$ cat src/rtl/bcd_pkg.sv
// Shared definitions for the BCD <-> binary converter family.
// Holds the converter FSM states and the digit-range helpers.
package bcd_pkg;

  typedef enum logic [1:0] {
    IDLE,
    CONV,
    DONE
  } state_e;

  localparam logic [3:0] BCD_MAX_DIGIT = 4'd9;

  // Smallest binary width that holds every N-digit decimal value.
  function automatic int bcd_bin_width(input int n);
    return $clog2(10 ** n);
  endfunction

  function automatic logic isBcdDigit(input logic [3:0] d);
    return d <= BCD_MAX_DIGIT;
  endfunction

endpackage

$ cat src/rtl/bcd_bin.sv
// Sequential BCD-to-binary converter: one digit per cycle, MSD first,
// acc = acc*10 + digit, with valid/ready on both sides and a non-BCD flag.
module bcd_bin
  import bcd_pkg::*;
#(
  parameter int N_DIGITS = 4,
  parameter int BIN_W    = bcd_bin_width(N_DIGITS)
) (
  input  logic                  clk,
  input  logic                  rst,
  input  logic [4*N_DIGITS-1:0] bcd_i,
  input  logic                  in_valid_i,
  output logic                  in_ready_o,
  output logic [BIN_W-1:0]      bin_o,
  output logic                  err_o,
  output logic                  out_valid_o,
  input  logic                  out_ready_i
);

  localparam int CNT_W  = (N_DIGITS > 1) ? $clog2(N_DIGITS) : 1;
  localparam int WORD_W = 4 * N_DIGITS;

  state_e              state_q, state_d;
  logic [BIN_W-1:0]    acc_q, acc_d;
  logic [CNT_W-1:0]    cnt_q, cnt_d;
  logic [WORD_W-1:0]   word_q, word_d;
  logic                err_q, err_d;
  logic [3:0]          digit;

  // The captured word shifts left each CONV cycle, so the next digit is always on top.
  assign digit = word_q[WORD_W-1 -: 4];

  always_comb begin
    state_d = state_q;
    acc_d   = acc_q;
    cnt_d   = cnt_q;
    word_d  = word_q;
    err_d   = err_q;
    case (state_q)
      IDLE: begin
        if (in_valid_i) begin
          word_d  = bcd_i;
          acc_d   = '0;
          cnt_d   = CNT_W'(N_DIGITS - 1);
          err_d   = 1'b0;
          state_d = CONV;
        end
      end
      CONV: begin
        // x*10 as (x<<3)+(x<<1), widened so the intermediate never wraps.
        acc_d  = BIN_W'(({4'b0000, acc_q} << 3) + ({4'b0000, acc_q} << 1)
                        + (BIN_W + 4)'(digit));
        err_d  = err_q | ~isBcdDigit(digit);
        word_d = word_q << 4;
        if (cnt_q == '0) begin
          state_d = DONE;
        end else begin
          cnt_d = cnt_q - CNT_W'(1);
        end
      end
      DONE: begin
        if (out_ready_i) begin
          state_d = IDLE;
        end
      end
      default: state_d = IDLE;
    endcase
  end

  always_ff @(posedge clk or posedge rst) begin
    if (rst) begin
      state_q <= IDLE;
      acc_q   <= '0;
      cnt_q   <= '0;
      word_q  <= '0;
      err_q   <= 1'b0;
    end else begin
      state_q <= state_d;
      acc_q   <= acc_d;
      cnt_q   <= cnt_d;
      word_q  <= word_d;
      err_q   <= err_d;
    end
  end

  assign in_ready_o  = (state_q == IDLE);
  assign out_valid_o = (state_q == DONE);
  assign bin_o       = (out_valid_o && !err_q) ? acc_q : '0;
  assign err_o       = out_valid_o & err_q;

endmodule

$ cat config.mk
export PLATFORM = asap7
export DESIGN_NAME = bcd_bin
export DESIGN_NICKNAME = d
export VERILOG_FILES = /design/src/rtl/bcd_pkg.sv /design/src/rtl/bcd_bin.sv
export SDC_FILE = /design/constraint.sdc
export NUM_CORES = 1
export LEC_CHECK = 0
export ABC_CLOCK_PERIOD_IN_PS = 830
export BUFFER_PORTS_ARGS = -buffer_cell BUFx2_ASAP7_75t_R
export CAP_MARGIN = 30
export CORE_ASPECT_RATIO = 1.4
export CORE_MARGIN = 1.2
export CORE_UTILIZATION = 30
export CORNER = WC
export DETAILED_ROUTE_END_ITERATION = 6
export SYNTH_ARGS = -nofsm -noshare
export SYNTH_HDL_FRONTEND = slang
export SYNTH_SLANG_ARGS = --single-unit
$ cat constraint.sdc
# times in ps, capacitances in fF
create_clock -name clk -period 830 [get_ports clk]
set_input_delay 83 -clock clk [delete_from_list [all_inputs] [get_ports clk]]
set_output_delay 83 -clock clk [all_outputs]
set_load 1 [all_outputs]
* Yosys cells after proc, flatten, opt, wreduce, memory -nomap -nowiden *
Cells that the tools add are included.

storage, ports and cells
  memory bits (writable) = 0
  word-level logic and storage cells = 40
  input port bits = 20
  flip-flop bits (word level) = 35
  bits in read-only memories = 0
  bits in latches = 0
  memories kept = 0
  output and inout bits = 17

operators by class
  eq/ne operators = 6
  divide/modulo/power cells = 0
  reduce and logical (&&, ||, !) cells = 8
  multiply operators = 0
  $add $sub $neg = 3
  multiplexer cells = 14
  shift operators = 0
  bitwise operators = 3
  $lt $le $gt $ge = 1

operators with widths
  cell                 number
  $pmux 16 s2          1
  $mux 14              2
  $pmux 14 s2          1
  $mux 16              1
  $add 14x14->14       1
  $add 14x4->14        1
  $mux 2               5
  $ne 2x2->1 const B   3
  $pmux 2 s3           1
  $reduce_and 3->1     2
  $le 4x4->1 const B   1
  $logic_not 2->1      2
  $pmux 2 s2           1
  $eq 2x1->1 const B   1
  $eq 2x2->1 const B   1
  $ne 2x1->1 const B   1
  $pmux 1 s2           1
  $reduce_and 2->1     1
  $reduce_bool 2->1    1
  $sub 2x1->2 const B  1
  $and 1x1->1          1
  $logic_and 1x1->1    1
  $logic_not 1->1      1
  $mux 1               1
  2 further kinds      2

* Logic depth before layout (Yosys ltp) *
Gate-level depths: netlist of the first run.

  word-level depth = 4
  gate-level depth with buffers = 11
  mapped depth without buffers = 10

* Worst setup path before layout of the first run *
No wires, ideal clock.

  path kind = register -> register
  from = reg acc_q[2]
  to = reg acc_q[8]
  library setup time = 11.2 ps
  data arrival time = 716.7 ps
  clock period less this slack = 727.8 ps
  path buffers = 1
  data required time = 818.8 ps
  cell stages (with the launch flop) = 10
  setup slack = 102.2 ps
  cells stage by stage = DFFASRHQNx1 FAx1 FAx1 INVx1 OA211x2 AO221x1 AOI221x1 XNOR2x2 AO32x1 BUFx2

on the way
  cells in the longest elaborated chain, start to end = 3

ends and longest elaborated chain
  item                    line           source
  start, declared         bcd_bin.sv:24  logic [BIN_W-1:0] acc_q, acc_d;
  start signal, assigned  bcd_bin.sv:73  acc_q <= '0;
  start signal, assigned  bcd_bin.sv:79  acc_q <= acc_d;
  $add 14x14->14          bcd_bin.sv:51  acc_d = BIN_W'(({4'b0000, acc_q} << 3) + ({4'b0000, acc_q} << 1)
  $add 14x4->14           bcd_bin.sv:52  + (BIN_W + 4)'(digit));
  $pmux 14 s2             bcd_bin.sv:39  case (state_q)

Every way passes these cells.
A chain may end at the register's enable or synchronous reset.

* Worst setup path after layout of the first run *
  from = reg acc_q[2]
  to = reg acc_q[10]

The elaborated chain is that of the path after synthesis.

==> metrics.md, run 1 <==
| Metric | Value |
|---|---|
| Worst-path clk slew | `34 ps` |
| Hold_buf cts | `0` |
| Biggest area consumer among synthesized cells | `DFFASRHQNx1` |
| Worst hold-check path type | `input port to register` |
| Overall routed net length | `773 µm` |
| Clock Skew | `approximately 4.2 ps` |
| Netlist Area Pre-Place | `~40 µm²` |
| Uppermost layer routed | `M5` |
| H-tree depth | `2` |
| CP arrival | `822 ps` |
| CTS tree | `done` |
| Die Y | `16.0 µm` |
| Wire length on M4 | `53 µm` |
| Area share of the leading cell type in the synthesized netlist | `0.335` |
| RSZ-0062 raised after global routing | `false` |
| CTS Root Cell | `BUFx4` |
| Sequential fraction of the synthesis area | `0.335` |
| I/O Buffers | `36` |
| Avg WL per Cell | `1.77 µm` |
| First-pass GRT wire length | `between 1000 and 1500 µm` |
| Critical Path Start Type | `register` |
| CTS Buffer Depth | `2` |
| Period minus WS final | `775 ps` |
| M2 wire length | `293 µm` |
| Crit-path cells | `FAx1, FAx1, INVx1, OA211x2, AO221x1, AOI221x1, OA211x2, XOR2x1, OAI22x1` |
| Drt via density | `between 6 and 7` |
| Worst path depth | `9` |
| Core region area | `128 µm²` |
| Hold Path Depth | `3` |
| Predominant post-synthesis flop cell | `DFFASRHQNx1` |
| WP data required | `877 ps` |
| DRC errors left | `0` |
| Slack of the worst reg-to-reg path | `55 ps` |
| # nets final | `360` |
| Cts bufs inserted | `5` |
| WP buf/inv | `1` |
| Area contributors post-synth | `DFFASRHQNx1, XNOR2x2, NOR2x1` |
| Row cnt | `49` |
| Slowest cell on crit path | `FAx1` |
| Pre-antenna DRT Iters | `4` |
| Setup Buffers After CTS | `0` |
| Fin. max-slew vios | `0` |
| IO Pins | `37` |
| CP max stage delay | `214 ps` |
| Crit-path max FO | `7` |
| Synth warnings | `1` |
| Clock Sinks | `35` |
| Actual slew at the worst max-slew pin | `247 ps` |
| CP endpoint kind | `register` |
| Reg2Reg Depth | `9` |
| Max_slew headroom | `0.227` |
| Initial DRC count | `44` |
| Final hold violation count | `0` |
| Dpl hpwl | `~570 µm` |
| Status | `complete, no violations` |
| Post-route clock period utilization | `0.933` |
| Die area | `194 µm²` |
| Grt total ovfl | `0` |
| Post-cts resize count | `0` |
| GRT Total Usage | `0.0494` |
| Final ANT Viol Nets | `0` |
| DIE WIDTH | `between 10 and 15 µm` |
| CP Class | `register to register` |
| Syn Area/Cell | `about 0.14 µm²` |
| Max Fclk | `1.29 GHz` |
| Finish-stage setup viols | `0` |
| Starting Density | `0.310` |
| List of most frequent post-synthesis cells | `DFFASRHQNx1, INVx1, BUFx2` |
| Post-synthesis cell count | `292` |
| Via Count | `2690` |
| CP delay by family, top | `adder cells` |
| Largest net degree at the start of global routing | `36` |
| N_diodes | `0` |
| Cell with the most instances after synthesis | `DFFASRHQNx1` |
| RePlAce Congestion | `roughly 0.56` |
| Fraction of layout cells with a size suffix above 1 | `0.361` |
| #FFs+latches synth | `35` |
| Cell variety after synth | `35` |
| Final setup TNS | `0 ps` |
| P&R area growth vs syn | `13.3%` |
| Max_cap viols | `0` |
| Share of flip-flops with an asynchronous set or reset | `1.00` |
| Clock insertion delay at the later pin of the skew report | `79 ps` |
| Number of global-route vias before repair | `2550` |
| M3 wire len | `a little over 400 µm` |
==> area by class of cell <==
| class | count | area [µm²] |
|---|---|---|
| multi-input combinational | 193 | 22.3 |
| timing repair buffer | 38 | 2.77 |
| sequential | 35 | 13.3 |
| clock buffer | 7 | 0.860 |
| tap | 98 | 2.86 |
| tie | 35 | 1.53 |
| clock inverter | 1 | 0.0875 |
| inverter | 29 | 1.28 |
| fill | 645 | 83.0 |
==> sequential cells by signal, summed over array words and instances (netlist names) <==
name and cells:
word_q 16, err_q 1, cnt_q 2, acc_q 14, state_q 2
==> metrics by stage <==
step | instances | cell area [µm²] | utilization | hold WS, ps | worst slack [ps]
finish | 436 | 44.9 | 0.351 | 32.3 | 55.2
global route | 436 | 44.9 | 0.351 | 29.9 | 21.8
CTS | 436 | 44.9 | 0.351 | 30.5 | 57.8
detailed placement | 428 | 44.0 | 0.344 | 83.1 | 63.2
global placement | 428 | 44.0 | 0.344 | 81.9 | 78.8
floorplan | 326 | 41.1 | - | 79.1 | 102
==> final timing paths <==
path,start,to
min in group asynchronous,rst,word_q[3]
setup / recovery,acc_q[2],acc_q[10]
setup reg to reg,acc_q[2],acc_q[10]
hold reg to reg,word_q[10],word_q[10]
max in group asynchronous,rst,acc_q[12]
hold / removal,out_ready_i,state_q[1]
==> cells by family after synthesis <==
logic type | Yosys count | share of synthesized area
adder cells (fa/ha/maj) | 6 | 0.0254
flip-flops | 35 | 0.335
AND/OR/NAND/NOR | 81 | 0.182
other | 1 | 0.00110
XOR/XNOR | 29 | 0.118
AO/OA/AOI/OAI | 77 | 0.236
buffers and inverters | 63 | 0.103
==> tightest hold or removal path: stages <==
cell and delay [ps]:
BUFx2 19, INVx1 9, AO32x1 28
==> layout by cell type, fill, tap and decap left out, types with 6 or more instances in the layout <==
cell	netlist	final
XNOR2x2	19	19
AO32x1	15	15
OR3x1	13	13
BUFx2	26	38
AND2x2	10	10
AOI21x1	15	15
DFFASRHQNx1	35	35
OA211x2	16	16
INVx1	29	28
NOR2x1	24	24
AND3x1	6	6
AO21x1	8	8
OAI22x1	6	6
TIEHIx1	1	35
OA21x2	9	9
XOR2x2	8	8
NAND2x1	17	17
==> per-layer routing <==
metal | GRT usage | vias to the layer above
M2 | 0.106 | 1530
M1 | - | 1028
M6 | 0 | 0
M4 | 0.0130 | 17
M5 | 0.0117 | 0
M7 | 0 | -
M3 | 0.107 | 115
Power of run 1 is left out: the tool's default activity adds up to more than one toggle a clock period on the data nets, which glitch-free logic cannot reach.
==> run 2, diff against run 1 <==
- ABC_AREA: default -> 1
==> metrics.md, run 2 <==
| Metric | Value |
|---|---|
| GRT Total Usage | `0.0477 (-0.00164)` |
| Grt total ovfl | `0 (unchanged)` |
| Max Fclk | `1.63 GHz (+26%)` |
| Setup Buffers After CTS | `0 (unchanged)` |
| DRC errors left | `0 (unchanged)` |
| Most common cell after layout, fill and taps aside | `BUFx2` |
| Number of global-route vias before repair | `2557 (+0.27%)` |
| CTS Buffer Depth | `2 (unchanged)` |
| Fill count | `638 (-1.1%)` |
| Biggest area consumer among synthesized cells | `DFFASRHQNx1` |
| Final std cells w/o fill | `451 (+3.4%)` |
| Commonest non-fill, non-tap cells in the layout | `BUFx2, INVx1, DFFASRHQNx1, TIEHIx1, NOR2x1` |
| RSZ-0062 raised after global routing | `false` |
| DIE WIDTH | `12.1 µm (-0.30%)` |
| IO Pins | `37 (unchanged)` |
| WP buf/inv | `0 (-1)` |
| Lkg Pwr | `between 400 and 500 nW` |
| List of most frequent post-synthesis cells | `INVx1, DFFASRHQNx1, NOR2x1` |
| Worst hold-check path type | `input port to register` |
| #FFs+latches synth | `35 (unchanged)` |
| Final setup TNS | `0 ps (unchanged)` |
| Number of flip-flops in the largest register | `16 (unchanged)` |
| Wire length on M4 | `48 µm (-9.4%)` |
| Final hold violation count | `0 (unchanged)` |
| Registers with the most flip-flops | `word_q: 16 flops, acc_q: 14 flops` |
| Crit-path max FO | `5 (-2)` |
| Critical Path Start Type | `register` |
| Cell variety after synth | `31 (-11%)` |
| Cell with the most instances after synthesis | `INVx1` |
| Initial DRC count | `43 (-2.3%)` |
| Synth warnings | `1 (unchanged)` |
| Finish-stage setup viols | `0 (unchanged)` |
| RePlAce Congestion | `0.547 (-2.5%)` |
| N_diodes | `0 (unchanged)` |
| # nets final | `375 (+4.2%)` |
| M4 global-route usage | `0.0141 (+0.00107)` |
| Via Count | `2640 (-1.9%)` |
| Clock insertion delay at the later pin of the skew report | `80 ps (about the same)` |
| GRT Max-Usage Layer | `M3` |
| Status | `complete, no violations` |
| Area contributors post-synth | `DFFASRHQNx1, NOR2x1, XOR2x2` |
| Dpl hpwl | `573 µm (unchanged)` |
| Starting Density | `0.309 (-0.000556)` |
| Sequential fraction of the synthesis area | `0.337 (+0.00248)` |
| Die Y | `16.0 µm (-0.31%)` |
| Multi-input gate area | `21.9 µm² (-1.8%)` |
| Max_slew headroom | `0.178 (-0.0488)` |
| I/O Buffers | `36 (unchanged)` |
| Predominant post-synthesis flop cell | `DFFASRHQNx1` |
| CP max stage delay | `171 ps (-43 ps)` |
| CP endpoint kind | `register` |
| Max VDD drop | `1.68 mV` |
| Placed cell count | `443 (+3.5%)` |
| CTS tree | `done` |
| Max_cap viols | `0 (unchanged)` |
| Overall routed net length | `739 µm (-4.4%)` |
| Post-route clock period utilization | `0.738 (-0.195)` |
| CP arrival | `663 ps (-159 ps)` |
| Actual slew at the worst max-slew pin | `263 ps (+15.6 ps)` |
| Register Area | `13.3 µm² (unchanged)` |
| Drt via density | `5.85 (-5.1%)` |
| Largest net degree at the start of global routing | `36 (unchanged)` |
| First-pass GRT wire length | `1220 µm (-2.5%)` |
| WP data required | `880 ps (+3 ps)` |
| Hold_buf cts | `0 (unchanged)` |
| Row cnt | `49 (unchanged)` |
| P&R area growth vs syn | `14.5%` |
| H-tree depth | `2 (unchanged)` |
| Top reg by flops | `word_q` |
| Share of flip-flops with an asynchronous set or reset | `1.00 (unchanged)` |
| Crit-path cells | `FAx1, FAx1, AOI21x1, NAND2x2, AND2x2, OAI21x1, AND2x2, OAI21x1` |
| Avg WL per Cell | `1.64 µm (-7.6%)` |
| M2 wire length | `277 µm (-5.5%)` |
| Pre-antenna DRT Iters | `4 (unchanged)` |
| Area share of the leading cell type in the synthesized netlist | `0.337 (+0.00248)` |
| M2 Use GR | `0.100 (-0.00561)` |
| Post-synthesis cell count | `299 (+2.4%)` |
| Slowest cell on crit path | `FAx1` |
| Worst-path clk slew | `35 ps (about the same)` |
| Syn Area/Cell | `0.132 µm² (-3.1%)` |
| CTS Root Cell | `BUFx4` |
| Core region area | `127 µm² (-0.56%)` |
| Worst hold slack | `32.7 ps (+0.373 ps)` |
| Cts bufs inserted | `5 (unchanged)` |
| Final ANT Viol Nets | `0 (unchanged)` |
| Fraction of layout cells with a size suffix above 1 | `0.297 (-0.0635)` |
| Die area | `193 µm² (-0.61%)` |
| Fin. max-slew vios | `0 (unchanged)` |
| GR M3 Demand/Resource | `0.104 (-0.00228)` |
| Clock Skew | `4.52 ps (+0.293 ps)` |
| Post-cts resize count | `0 (unchanged)` |
| Netlist Area Pre-Place | `39.4 µm² (-0.74%)` |
| Period minus WS final | `613 ps (-162 ps)` |
| Power density over the cells | `6440 nW/µm²` |
| CP delay by family, top | `adder cells` |
| Clock Sinks | `35 (unchanged)` |
| CP Class | `register to register` |
| M3 wire len | `392 µm (-4.6%)` |
[run 2: cell count changes in the layout (fill, tap and decap cells not counted), moves of 4 or more]
| cell | delta |
|---|---|
| OA21x2 | -5 |
| INVx1 | +7 |
| AO32x1 | -7 |
| NAND2x1 | +14 |
| OAI21x1 | +18 |
| XNOR2x2 | -15 |
| AO21x1 | +7 |
| XOR2x2 | +9 |
| OA211x2 | -4 |
| OR3x1 | -12 |
| OR2x2 | -4 |
| INVx2 | +4 |
| NOR2x1 | +9 |
[run 2: through the flow]
| stage | setup WS (ps) | power (mW) | cell area (µm²) | utilization |
|---|---|---|---|---|
| floorplan | 258 | 0.255 | 40.8 | - |
| global placement | 229 | 0.261 | 44.1 | 0.347 |
| detailed placement | 219 | 0.263 | 44.1 | 0.347 |
| CTS | 215 | 0.292 | 45.1 | 0.354 |
| global route | 181 | 0.303 | 45.1 | 0.354 |
| finish | 217 | 0.290 | 45.1 | 0.354 |
[run 2: cell families (layout without fill, tap and decap cells)]
group           after synthesis  count (layout)  synth area share
simple gates                 88              88             0.207
compound gates               83              83             0.239
buf+inv                      66              86             0.106
flops                        35              35             0.337
xor+xnor                     23              23            0.0945
fa+ha+maj                     3               3            0.0156
other cells                   1              35           0.00111
[run 2: report_power, final]
part           switching (mW)  leakage, nW  internal [mW]  total (mW)
logic                  0.0954          318         0.0794       0.175
registers              0.0230         79.3         0.0624      0.0855
clock network          0.0137         16.9         0.0160      0.0298
total                   0.132          414          0.158       0.290
[run 2: metal layers]
| layer | part of all wire | up-vias |
|---|---|---|
| M5 | 0.027 | 0 |
| M1 | - | 1018 |
| M4 | 0.065 | 19 |
| M7 | 0 | - |
| M2 | 0.37 | 1490 |
| M6 | 0 | 0 |
| M3 | 0.53 | 113 |
[run 2: worst paths after layout]
kind,start,to,slack [ps],cells after the start
setup / recovery,acc_q[2],acc_q[10],217,8
hold / removal,bcd_i[3],word_q[3],33,2
setup reg to reg,acc_q[2],acc_q[10],217,8
hold reg to reg,word_q[5],word_q[5],83,1
max in group asynchronous,rst,word_q[15],714,2
min in group asynchronous,rst,state_q[1],63,2
[run 2: final cells by class]
cell class	count	share of cell area
Inverter	40	0.0404
Tap cell	98	0.0634
Clock inverter	1	0.00162
Tie cell	35	0.0340
Multi-Input combinational cell	197	0.485
Timing Repair Buffer	38	0.0615
Sequential cell	35	0.294
Clock buffer	7	0.0197
Note: power is estimated with default switching activity, not from simulation.
==> run 3, diff against run 2 <==
- ABC_CLOCK_PERIOD_IN_PS: 830 -> 510
- clock period: 830 -> 510 ps (I/O delays scaled with it)
==> metrics.md, run 3 (same netlist as run 2, synthesis figures left out) <==
| Metric | Value |
|---|---|
| Status | `complete, no violations` |
| Clock insertion delay at the later pin of the skew report | `78 ps (about the same)` |
| Final ANT Viol Nets | `0 (unchanged)` |
| Starting Density | `0.309 (unchanged)` |
| Fin. max-slew vios | `0 (unchanged)` |
| Lkg Pwr | `438 nW (+5.8%)` |
| Clock Sinks | `35 (unchanged)` |
| Worst-path clk slew | `33 ps (about the same)` |
| Cts bufs inserted | `5 (unchanged)` |
| CP endpoint kind | `register` |
| Post-cts resize count | `0 (unchanged)` |
| Period minus WS final | `497 ps (-115 ps)` |
| Placed cell count | `461 (+4.1%)` |
| GRT Total Usage | `0.0493 (+0.00154)` |
| Overall routed net length | `748 µm (+1.2%)` |
| Die area | `193 µm² (unchanged)` |
| Dpl hpwl | `590 µm (+2.9%)` |
| I/O Buffers | `36 (unchanged)` |
| Top reg by flops | `word_q` |
| Number of global-route vias before repair | `2586 (+1.1%)` |
| M3 wire len | `388 µm (-1.0%)` |
| WP data required | `559 ps (-321 ps)` |
| Via Count | `2672 (+1.2%)` |
| Worst hold-check path type | `input port to register` |
| Registers with the most flip-flops | `word_q: 16 flops, acc_q: 14 flops` |
| DIE WIDTH | `12.1 µm (unchanged)` |
| DRC errors left | `0 (unchanged)` |
| Pre-CTS worst setup slack | `-26.9 ps (-246 ps)` |
| RePlAce Congestion | `0.550 (+0.44%)` |
| P&R area growth vs syn | `18.4%` |
| RR Startpoint | `word_q[15]` |
| Final Instance Area | `46.6 µm² (+3.4%)` |
| Wire length on M4 | `52 µm (+8.3%)` |
| Actual slew at the worst max-slew pin | `236 ps (-26.8 ps)` |
| Crit-path max FO | `2 (-3)` |
| # nets final | `395 (+5.3%)` |
| Max Fclk | `2.01 GHz (+23%)` |
| Register Area | `13.3 µm² (unchanged)` |
| Power density over the cells | `10500 nW/µm² (+62%)` |
| Fill count | `655 (+2.7%)` |
| Core region area | `127 µm² (unchanged)` |
| Critical Path Start Type | `register` |
| IO Pins | `37 (unchanged)` |
| Number of flip-flops in the largest register | `16 (unchanged)` |
| M2 wire length | `286 µm (+3.2%)` |
| Slowest cell on crit path | `FAx1` |
| Final setup TNS | `0 ps (unchanged)` |
| CTS tree | `done` |
| CTS Root Cell | `BUFx4` |
| RSZ-0062 raised after global routing | `false` |
| Final std cells w/o fill | `471 (+4.4%)` |
| Grt total ovfl | `0 (unchanged)` |
| Crit-path cells | `FAx1, FAx1, AOI21x1, NAND2x2, AND2x4, OAI21x1, AND2x2, OAI21x1` |
| Clock Skew | `4.21 ps (-0.318 ps)` |
| Die Y | `16.0 µm (unchanged)` |
| HP Start | `bcd_i[1]` |
| Final WS setup | `12.5 ps (-205 ps)` |
| Max_slew headroom | `0.262 (+0.0839)` |
| Final hold violation count | `0 (unchanged)` |
| Max VDD drop | `2.77 mV (+65%)` |
| First-pass GRT wire length | `1240 µm (+1.3%)` |
| Post-Place Cell Area | `45.5 µm² (+3.1%)` |
| Row cnt | `49 (unchanged)` |
| Post-route clock period utilization | `0.975 (+0.237)` |
| H-tree depth | `2 (unchanged)` |
| Worst hold slack | `2.27 ps (-30.4 ps)` |
| Finish-stage setup viols | `0 (unchanged)` |
| Drt via density | `5.67 (-3.1%)` |
| Initial DRC count | `62 (+44%)` |
| CP Class | `register to register` |
| Commonest non-fill, non-tap cells in the layout | `BUFx2, INVx1, DFFASRHQNx1, TIEHIx1, NOR2x1` |
| Avg WL per Cell | `1.59 µm (-3.1%)` |
| Largest net degree at the start of global routing | `36 (unchanged)` |
| Uppermost layer routed | `M5` |
| Tot Pwr | `0.487 mW (+68%)` |
| CTS Buffer Depth | `2 (unchanged)` |
| CP arrival | `547 ps (-116 ps)` |
| CP max stage delay | `114 ps (-57 ps)` |
| Fraction of layout cells with a size suffix above 1 | `0.335 (+0.0377)` |
| Most common cell after layout, fill and taps aside | `BUFx2` |
| Max_cap viols | `0 (unchanged)` |
| Final Util | `0.366 (+0.0119)` |
| N_diodes | `0 (unchanged)` |
| Multi-input gate area | `21.9 µm² (+0.27%)` |
| CP Launch Point | `word_q[15]` |
| Pre-antenna DRT Iters | `4 (unchanged)` |
==> run 3: final timing paths <==
| kind | to | slack (ps) | cells past startpoint |
|---|---|---|---|
| hold / removal | word_q[1] | 2 | 2 |
| max in group asynchronous | acc_q[3] | 429 | 2 |
| setup / recovery | acc_q[10] | 13 | 8 |
| min in group asynchronous | state_q[1] | 27 | 2 |
| setup reg to reg | acc_q[10] | 13 | 8 |
| hold reg to reg | word_q[5] | 82 | 1 |
==> run 3: cell type report <==
type                    count  area share
inverters                  40      0.0391
multi-input cells         197       0.470
well taps                  98      0.0613
tie cells                  35      0.0329
repair buffers             58      0.0914
clock buffers               8      0.0200
flip-flops and latches     35       0.285
==> run 3: what timing repair did <==
action,CTS,global route
setup buffers,1,0
setup endpoints to repair,7,0
endpoints found under the hold margin,0,1
hold buffers,0,1
==> run 3: power breakdown <==
| group | total [mW] | switching (mW) | internal [mW] |
|---|---|---|---|
| Clock | 0.0469 | 0.0213 | 0.0256 |
| Sequential | 0.125 | 0.0237 | 0.102 |
| Combinational | 0.315 | 0.173 | 0.142 |
| Total | 0.487 | 0.218 | 0.269 |
==> run 3: per-layer routing <==
layer | track usage | vias to the layer above
M2 | 0.104 | 1494
M5 | 0.0113 | 0
M3 | 0.107 | 104
M4 | 0.0151 | 18
M1 | - | 1056
M6 | 0 | 0
M7 | 0 | -
==> run 3: critical path: cells and delay by family, from the launching register on <==
family	cells	cell delay [ps]
AO/OA/AOI/OAI	3	75
flip-flops	1	111
adder cells (fa/ha/maj)	2	184
AND/OR/NAND/NOR	3	98
